==> config.mk <==
export PLATFORM = ihp-sg13g2
export DESIGN_NAME = arbitro_endereco_memoria
export DESIGN_NICKNAME = d
export VERILOG_FILES = /design/src/rtl/arbitro_endereco_memoria.sv
export SDC_FILE = /design/constraint.sdc
export NUM_CORES = 1
export LEC_CHECK = 0
export ABC_AREA = 1
export BUFFER_PORTS_ARGS = -buffer_cell sg13g2_buf_4
export CORE_MARGIN = 20
export CORE_UTILIZATION = 35
export CTS_CLUSTER_DIAMETER = 80
export DETAILED_ROUTE_END_ITERATION = 12
export PLACE_DENSITY = 0.61
export SLEW_MARGIN = 20
export SYNTH_ARGS = -nofsm -noshare
export SYNTH_HDL_FRONTEND = slang
export SYNTH_SLANG_ARGS = --single-unit
==> constraint.sdc <==
create_clock -name clock -period 3.3 [get_ports clock]
set_input_delay 0 -clock clock [delete_from_list [all_inputs] [get_ports clock]]
set_output_delay 0 -clock clock [all_outputs]
set_load 0.01 [all_outputs]
==> src/rtl/arbitro_endereco_memoria.sv <==
// arbitro_endereco_memoria
// Round-robin arbiter and access sequencer for the memory address path.
// Four requesters (0 fetch, 1 SWR, 2 D1, 3 immediate) share one memory port.
// The granted index drives the 4:1 address mux select, and the block runs a
// request/ready handshake with the memory, aborting after a wait-state limit.
//
// Ports:
//   clock        rising-edge system clock
//   reset        synchronous, active-low reset
//   pedido[3:0]  request per source
//   escrita[3:0] write flag per source, sampled with the grant
//   mem_pronto   memory completed the current access
//   controle     address mux select, stable for the whole access
//   concedido    one-hot grant, high from grant through completion
//   concluido    one-hot, one-cycle completion pulse
//   erro_tempo   one-cycle pulse with concluido when the access timed out
//   mem_habilita memory access enable
//   mem_escrita  write strobe, only ever high with mem_habilita
//   ocupado      high whenever the sequencer is not idle
module arbitro_endereco_memoria #(
    parameter int unsigned LIMITE_ESPERA = 15,
    parameter int unsigned LARGURA_CONT  = 4
) (
    input  logic       clock,
    input  logic       reset,
    input  logic [3:0] pedido,
    input  logic [3:0] escrita,
    input  logic       mem_pronto,
    output logic [1:0] controle,
    output logic [3:0] concedido,
    output logic [3:0] concluido,
    output logic       erro_tempo,
    output logic       mem_habilita,
    output logic       mem_escrita,
    output logic       ocupado
);

    localparam logic [LARGURA_CONT-1:0] LIMITE = LARGURA_CONT'(LIMITE_ESPERA);

    typedef enum logic [1:0] {
        OCIOSO   = 2'd0,
        ENDERECO = 2'd1,
        ACESSO   = 2'd2,
        LIBERA   = 2'd3
    } estado_t;

    estado_t                 estado_q, estado_d;
    logic [LARGURA_CONT-1:0] cont_q, cont_d;
    logic [LARGURA_CONT-1:0] cont_inc;
    logic [1:0]              ultimo_q, ultimo_d;
    logic                    escrita_lat_q, escrita_lat_d;
    logic                    timeout_q, timeout_d;
    logic [1:0]              controle_q, controle_d;
    logic [3:0]              concedido_q, concedido_d;
    logic [3:0]              concluido_q, concluido_d;
    logic                    erro_tempo_q, erro_tempo_d;
    logic                    mem_habilita_q, mem_habilita_d;
    logic                    mem_escrita_q, mem_escrita_d;
    logic                    ocupado_q, ocupado_d;

    logic                    achou;
    logic [1:0]              indice;
    logic [1:0]              candidato;

    // Round-robin search: first set bit starting just after the last winner.
    always_comb begin
        achou     = 1'b0;
        indice    = ultimo_q;
        candidato = ultimo_q;
        for (int unsigned i = 1; i <= 4; i++) begin
            candidato = ultimo_q + 2'(i);
            if (!achou && pedido[candidato]) begin
                achou  = 1'b1;
                indice = candidato;
            end
        end
    end

    assign cont_inc = cont_q + 1'b1;

    // Enable/strobe/pulse outputs are registered from the current state, so
    // they trail the state by one cycle; ocupado follows the next state.
    always_comb begin
        estado_d       = estado_q;
        cont_d         = cont_q;
        ultimo_d       = ultimo_q;
        escrita_lat_d  = escrita_lat_q;
        timeout_d      = timeout_q;
        controle_d     = controle_q;
        concedido_d    = concedido_q;
        concluido_d    = '0;
        erro_tempo_d   = 1'b0;
        mem_habilita_d = 1'b0;
        mem_escrita_d  = 1'b0;

        case (estado_q)
            OCIOSO: begin
                if (achou) begin
                    controle_d    = indice;
                    concedido_d   = 4'b0001 << indice;
                    escrita_lat_d = escrita[indice];
                    ultimo_d      = indice;
                    estado_d      = ENDERECO;
                end else begin
                    concedido_d = '0;
                end
            end
            ENDERECO: begin
                cont_d    = '0;
                timeout_d = 1'b0;
                estado_d  = ACESSO;
            end
            ACESSO: begin
                mem_habilita_d = 1'b1;
                mem_escrita_d  = escrita_lat_q;
                cont_d         = cont_inc;
                if (mem_pronto) begin
                    timeout_d = 1'b0;
                    estado_d  = LIBERA;
                end else if (cont_inc == LIMITE) begin
                    timeout_d = 1'b1;
                    estado_d  = LIBERA;
                end
            end
            LIBERA: begin
                concluido_d  = concedido_q;
                erro_tempo_d = timeout_q;
                estado_d     = OCIOSO;
            end
            default: estado_d = OCIOSO;
        endcase

        ocupado_d = (estado_d != OCIOSO);
    end

    always_ff @(posedge clock) begin
        if (!reset) begin
            estado_q       <= OCIOSO;
            cont_q         <= '0;
            ultimo_q       <= 2'd3;
            escrita_lat_q  <= 1'b0;
            timeout_q      <= 1'b0;
            controle_q     <= '0;
            concedido_q    <= '0;
            concluido_q    <= '0;
            erro_tempo_q   <= 1'b0;
            mem_habilita_q <= 1'b0;
            mem_escrita_q  <= 1'b0;
            ocupado_q      <= 1'b0;
        end else begin
            estado_q       <= estado_d;
            cont_q         <= cont_d;
            ultimo_q       <= ultimo_d;
            escrita_lat_q  <= escrita_lat_d;
            timeout_q      <= timeout_d;
            controle_q     <= controle_d;
            concedido_q    <= concedido_d;
            concluido_q    <= concluido_d;
            erro_tempo_q   <= erro_tempo_d;
            mem_habilita_q <= mem_habilita_d;
            mem_escrita_q  <= mem_escrita_d;
            ocupado_q      <= ocupado_d;
        end
    end

    assign controle     = controle_q;
    assign concedido    = concedido_q;
    assign concluido    = concluido_q;
    assign erro_tempo   = erro_tempo_q;
    assign mem_habilita = mem_habilita_q;
    assign mem_escrita  = mem_escrita_q;
    assign ocupado      = ocupado_q;

endmodule

Word-level counts from Yosys, hierarchy flattened:

Cells that the tools add are included.

* flip-flop bits (word level): 24
* input port bits: 11
* output and inout bits: 14
* word-level logic and storage cells: 68

* add/sub/neg operators: 4
* $lt $le $gt $ge: 5
* equality and inequality tests: 5
* shift operators: 1
* muxes and demuxes: 28
* reductions and logical operators: 13

Operators with widths (number)
* 2-bit by 3-bit less-than comparator with 1-bit output, second input constant: 5
* 2-bit two-way mux: 7
* 1-bit two-way mux: 12
* 1-bit binary-select mux with 2-bit select: 5
* 2-bit case mux with 4 select lines: 1
* 4-bit case mux with 2 select lines: 1
* 2-bit AND reduction: 4
* 2-bit adder, second input constant: 2
* 4-bit by 1-bit adder with 4-bit output, second input constant: 1
* 2-bit == test, second input constant: 2
* 4-bit == test, second input constant: 1
* 4-bit two-way mux: 1
* 2-bit nonzero test: 2
* 1-bit by 2-bit left shift with 4-bit output, first input constant: 1
* 1-bit logical AND: 3
* 1-bit logical NOT: 3
* 3-bit != test, second input constant: 1
* 2-bit by 1-bit adder with 2-bit output, second input constant: 1
* 2-bit by 1-bit == test with 1-bit output, second input constant: 1
* 2-bit logical NOT: 1
* 1-bit case mux with 2 select lines: 1

Depth between registers and ports, before layout:

Gate-level depths: netlist of the first run.

* word-level depth: 16
* depth in mapped cells: 14
* mapped depth without buffers: 13

Least setup slack after synthesis of the first run:

No wires, ideal clock.

* path type: register to register
* from: register ultimo_q[0]
* to: register escrita_lat_q
* library setup time: 0.118 ns
* data arrival time: 1.150 ns
* slack: 2.032 ns
* stages on the path, launching flop included: 13
* buffers on the path: 1
* clock period less this slack: 1.268 ns
* cell sequence: dfrbpq_1 -> buf_16 -> inv_8 -> nand2_1 -> nand2_1 -> and2_1 -> nor2_2 -> nand2_2 -> xnor2_1 -> nand3b_1 -> nand3_1 -> nor2b_1 -> nor2b_2

* word-level cells in the longest chain between the ends: 15

RTL lines
* from (decl): RTL line 50 `logic [1:0] ultimo_q, ultimo_d;`
* from (signal assigned): RTL line 153 `ultimo_q <= ultimo_d;`
* 2-bit by 1-bit adder with 2-bit output: RTL line 71 `candidato = ultimo_q + 2'(i);`
* 1-bit binary-select mux with 2-bit select: RTL line 72 `if (!achou && pedido[candidato]) begin`
* 1-bit two-way mux (implied by the code): RTL line 72
* 1-bit two-way mux: RTL line 72
* 1-bit logical NOT: RTL line 72
* 1-bit logical AND: RTL line 72
* 1-bit two-way mux: RTL line 72
* 1-bit logical NOT: RTL line 72
* 1-bit logical AND: RTL line 72
* 1-bit two-way mux: RTL line 72
* 1-bit logical NOT: RTL line 72
* 1-bit logical AND: RTL line 72
* 2-bit two-way mux: RTL line 72
* 1-bit binary-select mux with 2-bit select: RTL line 101 `escrita_lat_d = escrita[indice];`
* 1-bit two-way mux (implied by the code): RTL line 101
* to (signal assigned): RTL line 154 `escrita_lat_q <= escrita_lat_d;`
* to (decl): RTL line 51 `logic escrita_lat_q, escrita_lat_d;`

Parallel ways exist; a longest one is shown, timed or not. The select of a mux whose other input is x is not followed.
A chain may end at the register's enable or synchronous reset.

Final worst setup path of the first run:

* from: register ultimo_q[0]
* to: register concedido_q[3], in the netlist concedido[3]

* word-level cells in the longest chain between the ends: 15

RTL lines
* 2-bit by 1-bit adder with 2-bit output: RTL line 71
* 1-bit binary-select mux with 2-bit select: RTL line 72
* 1-bit two-way mux (implied by the code): RTL line 72
* 1-bit two-way mux: RTL line 72
* 1-bit logical NOT: RTL line 72
* 1-bit logical AND: RTL line 72
* 1-bit two-way mux: RTL line 72
* 1-bit logical NOT: RTL line 72
* 1-bit logical AND: RTL line 72
* 1-bit two-way mux: RTL line 72
* 1-bit logical NOT: RTL line 72
* 1-bit logical AND: RTL line 72
* 2-bit two-way mux: RTL line 72
* 1-bit by 2-bit left shift with 4-bit output: RTL line 100 `concedido_d = 4'b0001 << indice;`
* 4-bit two-way mux (*): RTL line 98 `if (achou) begin`
* to (signal assigned): RTL line 157 `concedido_q <= concedido_d;`
* to (decl): RTL line 54 `logic [3:0] concedido_q, concedido_d;`

Every way passes the cells marked *; elsewhere a longest branch is shown, timed or not. The select of a mux whose other input is x is not followed.

==> flow_summary.toml, run 1 <==
[global_route]
grt_start_max_net_pins = 9
grt_first_pass_wirelength_um = 6400
antenna_found_initial = 0
grt_pass1_vias = 1080
global_route.usage.total_pct = 4.14
grt_remaining_overflow = 0

[worst_setup_path]
worst_r2r_startpoint = "ultimo_q[0]$_SDFFE_PN1P_"
worstPathMaxFanout = 8
timing_worst_setup_path_type = "reg2reg"
cp-start-kind = "flip-flop"
worst_r2r_endpoint = "concedido[3]$_SDFFE_PN0P_"
reg2regPathDepth = 10
worst_setup_path_startpoint = "ultimo_q[0]$_SDFFE_PN1P_"
ff2ff_setup_slack_ns = 1.76
worstSetupEndpointType = "flip-flop"
worst_setup_path_endpoint = "concedido[3]$_SDFFE_PN0P_"
cp.arrival_ns = 1.61
cp.required_ns = 3.37

[sta]
final-setup-viol-count = 0
rsz0062_at_grt = "false"
setup_slack_ns = 1.76
max-slew-margin-rel_pct = 87.9
timing.setup.tns_ns = 0
fin_crit_sh_pct = 46.6
final-max-slew-violation-count = 0
max_freq_mhz = 651
worst_hold_slack_ns = 0.107
clock-skew-final_ns = 0.00512
worst_pin_slew_ns = 0.303
drv_fanout = 0
post-route-min-period_ns = 1.54
report.final.hold_viol_count = 0

[logic_synthesis]
synth.cell_area_mm2 = 0.00223
synth.lib_cells_used.distinct = 25
ys_top_cells_by_area = "sg13g2_dfrbpq_1 53%, sg13g2_nand2_1 10%, sg13g2_nor2_1 4.9%"
synth.top_cells.by_count = "31 x sg13g2_nand2_1, 24 x sg13g2_dfrbpq_1, 15 x sg13g2_inv_1, 15 x sg13g2_nor2_1, 12 x sg13g2_a21oi_1"
synthDominantAreaCellType = "sg13g2_dfrbpq_1"
ys_seq_area_share_pct = 52.8
syn-mean-instance-area_um2 = 15.3
syn-instance-count = 146
most_frequent_cell_after_synthesis = "sg13g2_nand2_1"
postSynthRegisterBits = 24
synth_top_flop_cell = "sg13g2_dfrbpq_1"
synthDominantCellAreaShare_pct = 52.8
synthesis.yosys.warnings = 1

[clocking]
tritoncts = "done"
resized_cells_post_cts = 0
insertion_delay_ns = 0.19
setup_bufs_post_cts = 0
number_of_hold_repair_buffers_added_at_the_cts_stage = 2
cts_buffer_depth = 2
tritoncts.num_buffers = 5
worst_setup_hold_path_clk_slew_ns = 0.05
cts-htree-levels = 2
cts_sinks = 24
clockRootBuffer = "sg13g2_buf_4"

[die]
num_tap_cells = 0
die_x_um = 120
dieHeight_um = 120
core_area_mm2 = 0.00599
floorplan.initialDensity_pct = 37.2
placement_rows = 20
pin_count = 25
die_area_mm2 = 0.0143

[route]
firstDrtPassIters = 4
wirelength_metal2_um = 2030
vias_per_cell = 4.99
route.top_layer_used = "Metal4"
drt.antenna.violating_nets = 0
drt-total-wl_um = 3800
wl_metal4_um = 118
remaining_drc_errors = 0
initialDrtViolationCount = 50
metal3_wirelength_um = 1650
routedWlPerCell_um = 19.0
routed-via-count = 998

[worst_hold_path]
worst_hold_startpoint = "escrita[1]"
min_path_type = "in2reg"

[layout]
filler_cell_count = 388
fin_nets = 213
final_util_pct = 46.9
diodes_inserted = 0
drive_gt1_share_pct = 18.5
storage_cell_area_mm2 = 0.00118
flow.area_growth_from_synthesis_pct = 26.1
multi_input_area_um2 = 884

[place]
pre_cts_ws_ns = 1.77
place_congestion = 0.504
detailed_place_hpwl_um = 3220
placement.io_buffers = 24

[power_and_ir_drop]
pwr_density_cell_mw_per_mm2 = 352
vdd.ir_drop.worst_mv = 2.55
leakage_nw = 208

[run]
cap_viol_max_count = 0

[outcome]
outcome = "finished clean"
-- metrics by stage --
| stage | cell area, um^2 | power (mW) | cells |
|---|---|---|---|
| final | 2810 | 0.988 | 200 |
| after global routing | 2810 | 1.06 | 200 |
| after CTS | 2810 | 1.00 | 200 |
| after detailed placement | 2700 | 0.882 | 193 |
| after global placement | 2700 | 0.868 | 193 |
| after floorplan | 2400 | 0.787 | 169 |
-- worst min path at each step --
stage               cells after the start  slack (ns)                          to
floorplan                               2        0.09      cont_q[2]$_SDFFE_PN0P_
global placement                        2        0.17      timeout_q$_SDFFE_PN0P_
detailed placement                      3        0.18      cont_q[2]$_SDFFE_PN0P_
CTS                                     4         0.1  escrita_lat_q$_SDFFE_PN0P_
global route                            4        0.13  escrita_lat_q$_SDFFE_PN0P_
finish                                  4        0.11  escrita_lat_q$_SDFFE_PN0P_
-- kinds of logic (layout without fill, tap and decap cells) --
kind of cell | Yosys count | after routing | share of synthesized area (%)
AO/OA/AOI/OAI | 19 | 19 | 8.06
XOR/XNOR | 2 | 2 | 1.30
buffers and inverters | 19 | 50 | 7.25
flip-flops | 24 | 24 | 52.8
other | 1 | 24 | 0.326
AND/OR/NAND/NOR | 81 | 81 | 30.3
-- sequential cells by signal (all words and copies together) (netlist names) --
register	count
escrita_lat_q	1
ocupado	1
mem_habilita	1
controle	2
cont_q	4
erro_tempo	1
concluido	4
concedido	4
estado_q	2
ultimo_q	2
timeout_q	1
mem_escrita	1
-- worst max-delay path: stages, from the launching register on --
cell and delay, ns:
sg13g2_dfrbpq_1 0.32, sg13g2_xnor2_1 0.20, sg13g2_nor2_2 0.08, sg13g2_nor2_2 0.12, sg13g2_nand2_2 0.08, sg13g2_nor3_1 0.09
sg13g2_nand2b_1 0.11, sg13g2_buf_1 0.16, sg13g2_nor2_1 0.10, sg13g2_nand3_1 0.08, sg13g2_o21ai_1 0.07
-- metal layers --
| metal | vias to the layer above | track usage [%] |
|---|---|---|
| Metal4 | 0 | 0 |
| Metal3 | 22 | 6.35 |
| Metal2 | 405 | 10.8 |
| Metal1 | 571 | - |
| Metal5 | - | 0 |
-- placed cells by master (no fill, tap or decap), types with 2 or more instances in the layout --
cell type,instances
sg13g2_a21oi_1,12
sg13g2_buf_1,3
sg13g2_buf_4,29
sg13g2_dfrbpq_1,24
sg13g2_dlygate4sd3_1,2
sg13g2_inv_1,15
sg13g2_nand2_1,31
sg13g2_nand2_2,2
sg13g2_nand2b_1,3
sg13g2_nand3_1,10
sg13g2_nor2_1,15
sg13g2_nor2_2,3
sg13g2_nor2b_1,7
sg13g2_nor3_1,5
sg13g2_o21ai_1,5
sg13g2_tiehi,24
sg13g2_xnor2_1,2
-- cell type report --
cell class | count | share of cell area [%]
repair buffers | 29 | 14.3
inverters | 16 | 3.55
clock buffers | 5 | 2.58
tie cells | 24 | 6.20
multi-input cells | 102 | 31.5
flip-flops and latches | 24 | 41.9
-- where the power goes --
part           internal (mW)  total [mW]  switching [mW]
Sequential             0.479       0.509          0.0301
Combinational          0.154       0.364           0.210
Clock                 0.0558       0.115          0.0593
Note: power is estimated with default switching activity, not from simulation.
==> inputs of run 2 (changes only) <==
Settings changed: ABC_AREA 1 to 0, PLACE_DENSITY 0.61 to 0.62.
Clock period 3.3 ns to 1.5 ns, I/O delays scaled along.
==> flow_summary.toml, run 2 <==
[logic_synthesis]
synth.lib_cells_used.distinct = 23
synthDominantAreaCellType = "sg13g2_dfrbpq_1"
syn-mean-instance-area_um2 = 16.7
synthDominantCellAreaShare_pct = 56.3
synth.cell_area_mm2 = 0.00209
postSynthRegisterBits = 24
synth_top_flop_cell = "sg13g2_dfrbpq_1"
ys_top_cells_by_area = "sg13g2_dfrbpq_1 56%, sg13g2_o21ai_1 7.8%, sg13g2_and2_1 6.1%"
synthesis.yosys.warnings = 1
ys_seq_area_share_pct = 56.3
most_frequent_cell_after_synthesis = "sg13g2_dfrbpq_1"
syn-instance-count = 125
synth.top_cells.by_count = "24 x sg13g2_dfrbpq_1, 18 x sg13g2_o21ai_1, 14 x sg13g2_and2_1"

[worst_setup_path]
cp.required_ns = 1.57
ff2ff_setup_slack_ns = 0.34
cell_type_group_with_the_largest_total_delay_on_the_critical_path = "simple AND/OR/NAND/NOR gates"
cp-start-kind = "flip-flop"
timing_worst_setup_path_type = "reg2reg"
cp.arrival_ns = 1.23
worst_setup_path_startpoint = "estado_q[0]$_SDFF_PN0_"
cell_type_with_the_highest_occurrence_count_on_the_critical_path = "sg13g2_nor2b_1"
reg2regPathDepth = 5
worst_setup_path_endpoint = "ultimo_q[0]$_SDFFE_PN1P_"
worst_path_largest_cell_delay_ns = 0.27
critical_path.n_buffers_inverters = 1
worst_r2r_endpoint = "ultimo_q[0]$_SDFFE_PN1P_"
timing.critical_path.cells = "nor2_1 > nor2b_1 > buf_1 > nor2b_1 > o21ai_1"
worst_r2r_startpoint = "estado_q[0]$_SDFF_PN0_"
worstSetupEndpointType = "flip-flop"
worst-path-stages = 5
critical_path_slowest_stage_cell = "sg13g2_nor2b_1"
worstPathMaxFanout = 8

[sta]
post-route-min-period_ns = 1.16
worst_pin_slew_ns = 0.270
worst_hold_slack_ns = 0.0512
rsz0062_at_grt = "false"
final-setup-viol-count = 0
fin_crit_sh_pct = 77.5
max_freq_mhz = 860
timing.setup.tns_ns = 0
clock-skew-final_ns = 0.00465
final-max-slew-violation-count = 0
report.final.hold_viol_count = 0
drv_fanout = 0
max-slew-margin-rel_pct = 89.2

[clocking]
resized_cells_post_cts = 0
cts_sinks = 24
tritoncts = "done"
cts_buffer_depth = 2
worst_setup_hold_path_clk_slew_ns = 0.05
tritoncts.num_buffers = 5
cts-htree-levels = 2
insertion_delay_ns = 0.19
clockRootBuffer = "sg13g2_buf_4"

[place]
placement.io_buffers = 24
place_congestion = 0.496
detailed_place_hpwl_um = 2880
numPlacedInstances = 171

[die]
die_area_mm2 = 0.0138
floorplan.initialDensity_pct = 37.9
core_area_mm2 = 0.00552
pin_count = 25
num_tap_cells = 0
placement_rows = 19
dieHeight_um = 117
die_x_um = 117

[route]
drt.antenna.violating_nets = 0
remaining_drc_errors = 0
initialDrtViolationCount = 43
wl_metal4_um = 58
metal3_wirelength_um = 1660
routedWlPerCell_um = 19.7
drt-total-wl_um = 3490
routed-via-count = 931
vias_per_cell = 5.26
wirelength_metal2_um = 1770
firstDrtPassIters = 3
route.top_layer_used = "Metal4"

[power_and_ir_drop]
sequentialPowerShare_pct = 68.0
switchingPower_uw = 259
power.combinational.fraction_pct = 14.3
pwr_density_cell_mw_per_mm2 = 527
power_report.internal_total_mw = 1.15
power.share.clock_pct = 17.7
leakage_nw = 191
vdd.ir_drop.worst_mv = 3.64
netSwitchingFraction_pct = 18.4

[global_route]
grt_remaining_overflow = 0
grt_start_max_net_pins = 9
antenna_found_initial = 0
grt_pass1_vias = 972
global_route.usage.total_pct = 3.87
grt_first_pass_wirelength_um = 5930

[outcome]
outcome = "finished clean"

[layout]
stdcell_count = 177
flow.area_growth_from_synthesis_pct = 28.1
fin_nets = 190
diodes_inserted = 0
drive_gt1_share_pct = 16.9
most_frequent_standard_cell_in_the_layout_excluding_fill_and_tap_cells = "sg13g2_buf_4"
most-common-layout-cells = "29 x sg13g2_buf_4, 24 x sg13g2_dfrbpq_1, 24 x sg13g2_tiehi"

[run]
cap_viol_max_count = 0

[worst_hold_path]
min_path_type = "in2reg"
run 2: worst min path at each step:
stage / startpoint / slack (ns) / cells after the start / end
CTS: mem_pronto / 0.04 / 4 / timeout_q$_SDFFE_PN0P_
detailed placement: reset / 0.18 / 2 / cont_q[1]$_SDFFE_PN0P_
floorplan: mem_pronto / 0.15 / 3 / timeout_q$_SDFFE_PN0P_
global placement: reset / 0.18 / 2 / estado_q[1]$_SDFF_PN0_
global route: mem_pronto / 0.06 / 4 / timeout_q$_SDFFE_PN0P_
finish: mem_pronto / 0.05 / 4 / timeout_q$_SDFFE_PN0P_
run 2: power groups by stage:
stage / Sequential, mW / Clock [mW] / Combinational, mW
final: 0.960 / 0.250 / 0.201
after global routing: 0.964 / 0.285 / 0.224
after CTS: 0.960 / 0.260 / 0.202
after detailed placement: 0.971 / 0 / 0.200
after global placement: 0.969 / 0 / 0.195
after floorplan: 0.968 / 0 / 0.124
run 2: final cells by class:
type / count / area (um^2)
multi-input combinational: 87 / 816
timing repair buffer: 30 / 401
clock buffer: 5 / 72.6
tie: 24 / 174
fill: 329 / 2840
inverter: 7 / 38.1
sequential: 24 / 1180
run 2: layer usage:
metal	GRT usage, %	up-vias
Metal4	0	0
Metal5	0	-
Metal3	6.42	10
Metal1	-	511
Metal2	9.42	410
run 2: per-stage QoR:
| stage | cell area (um^2) | utilization [%] | setup WS (ns) | power (mW) |
|---|---|---|---|---|
| 2_1_floorplan | 2260 | - | 0.565 | 1.09 |
| 3_3_place_gp | 2590 | 46.9 | 0.439 | 1.16 |
| 3_5_place_dp | 2590 | 46.9 | 0.377 | 1.17 |
| 4_1_cts | 2680 | 48.6 | 0.358 | 1.42 |
| 5_1_grt | 2680 | 48.6 | 0.253 | 1.47 |
| 6_report | 2680 | 48.6 | 0.338 | 1.41 |
run 2: cell families after synthesis:
kind of cell	synth area share (%)
other cells	0.347
buf+inv	4.34
flops	56.3
simple gates	25.5
mux	3.56
compound gates	9.98
run 2: tightest hold or removal path, delay by kind of cell:
family	cells	cell delay, ns
buffers and inverters	1	0.07
and+or+nand+nor	2	0.11
AOI/OAI and AO/OA	1	0.03
run 2: what timing repair did:
action | in CTS | in global routing
setup buffers | 0 | 0
hold buffers | 1 | 0
hold endpoints to repair | 5 | 0
endpoints found under the setup margin | 0 | 0
==> inputs of run 3 (changes only) <==
Settings changed: ABC_AREA 0 to 1, PLACE_DENSITY 0.62 to 0.63.
Clock period 1.5 ns to 0.95 ns, I/O delays scaled along.
==> flow_summary.toml, run 3 (synthesized netlist as in run 1, its figures left out) <==
[sta]
max-slew-margin-rel_pct = 91.8
final-setup-viol-count = 11
clock-skew-final_ns = 0.00612
worst_hold_slack_ns = 0.105
fin_crit_sh_pct = 143
post-route-min-period_ns = 1.36
final-max-slew-violation-count = 0
drv_fanout = 0
setup_slack_ns = -0.406
report.final.hold_viol_count = 0
rsz0062_at_grt = "true"
max_freq_mhz = 738
worst_pin_slew_ns = 0.206

[power_and_ir_drop]
pwr_density_cell_mw_per_mm2 = 1250
leakage_nw = 190
post-layout-total-power_mw = 3.90
vdd.ir_drop.worst_mv = 9.96

[layout]
most-common-layout-cells = "34 x sg13g2_buf_1, 30 x sg13g2_nand2_1, 29 x sg13g2_buf_4"
drive_gt1_share_pct = 22.1
diodes_inserted = 0
flow.area_growth_from_synthesis_pct = 39.9
most_frequent_standard_cell_in_the_layout_excluding_fill_and_tap_cells = "sg13g2_buf_1"
stdcell_count = 235
fin_nets = 245

[place]
place_congestion = 0.480
numPlacedInstances = 219
placement.io_buffers = 24
detailed_place_hpwl_um = 3390

[route]
routedWlPerCell_um = 17.7
routed-via-count = 1110
drt-total-wl_um = 4170
drt.antenna.violating_nets = 0
remaining_drc_errors = 0
vias_per_cell = 4.72
initialDrtViolationCount = 42
firstDrtPassIters = 4

[worst_setup_path]
reg2regPathDepth = 10
cp.arrival_ns = 1.43
cp.required_ns = 1.03
worstSetupEndpointType = "flip-flop"
worstPathMaxFanout = 8
cp-start-kind = "flip-flop"
timing_worst_setup_path_type = "reg2reg"

[outcome]
outcome = "finished, violations left"
violations = "setup timing"

[worst_hold_path]
min_path_cells = 4
min_path_type = "in2reg"

[clocking]
cts_buffer_depth = 2
worst_setup_hold_path_clk_slew_ns = 0.05
cts-htree-levels = 2
insertion_delay_ns = 0.19
tritoncts.num_buffers = 5
clockRootBuffer = "sg13g2_buf_4"
cts_sinks = 24
tritoncts = "done"

[die]
dieHeight_um = 120
floorplan.initialDensity_pct = 37.2
pin_count = 25
core_area_mm2 = 0.00599
placement_rows = 20
die_x_um = 120
die_area_mm2 = 0.0143
num_tap_cells = 0

[global_route]
grt_start_max_net_pins = 9
grt_pass1_vias = 1204
grt_first_pass_wirelength_um = 6960
global_route.usage.total_pct = 4.39
grt_remaining_overflow = 0
antenna_found_initial = 0

[run]
cap_viol_max_count = 0
==> run 3: critical path, stage by stage, from the launching register on <==
cell	delay, ns
sg13g2_dfrbpq_2	0.26
sg13g2_xnor2_1	0.16
sg13g2_and2_1	0.13
sg13g2_nor2_2	0.05
sg13g2_buf_2	0.08
sg13g2_nand2b_1	0.05
sg13g2_nand3_1	0.20
sg13g2_nor2_2	0.12
sg13g2_a21oi_2	0.07
sg13g2_nor2b_1	0.08
sg13g2_nor2b_2	0.05
==> run 3: area by class of cell <==
class | count | area (um^2)
Fill cell | 384 | 2870
Multi-Input combinational cell | 102 | 927
Inverter | 16 | 102
Tie cell | 24 | 174
Clock buffer | 8 | 94.3
Timing Repair Buffer | 61 | 642
Sequential cell | 24 | 1180
==> run 3: worst paths after layout <==
path / start / slack (ns) / to
setup reg to reg: ultimo_q[0]$_SDFFE_PN1P_ / -0.41 / escrita_lat_q$_SDFFE_PN0P_
hold / removal: escrita[1] / 0.10 / escrita_lat_q$_SDFFE_PN0P_
hold reg to reg: timeout_q$_SDFFE_PN0P_ / 0.29 / erro_tempo$_SDFF_PN0_
setup / recovery: ultimo_q[0]$_SDFFE_PN1P_ / -0.41 / escrita_lat_q$_SDFFE_PN0P_
==> run 3: repair_timing <==
item,CTS,global route
hold buffers,2,0
hold endpoints to repair,3,0
gates resized for setup,7,3
setup buffers,6,1
setup endpoints to repair,11,13
pin swaps,10,6
==> run 3: metal layers <==
layer   share of wire [%]  routed length [um]  track usage [%]
Metal2                 60                2510             12.0
Metal3                 38                1600             6.33
Metal4                1.5                  64                0
Metal5                  0                   0                0
==> run 3: per-stage QoR <==
stage                     area (um^2)  setup slack, ns  TNS, ns  util [%]
after floorplan                  2410           -0.316    -2.28         -
after global placement           2900           -0.334    -3.20      48.4
after detailed placement         2900           -0.397    -3.53      48.4
after CTS                        3100           -0.388    -3.41      51.8
after global routing             3120           -0.556    -5.15      52.1
final                            3120           -0.406    -3.52      52.1
==> run 3: where the power goes <==
| part | internal (mW) | switching [mW] | total, mW |
|---|---|---|---|
| Sequential | 1.67 | 0.0990 | 1.77 |
| Combinational | 0.809 | 0.880 | 1.69 |
| Clock | 0.229 | 0.214 | 0.443 |
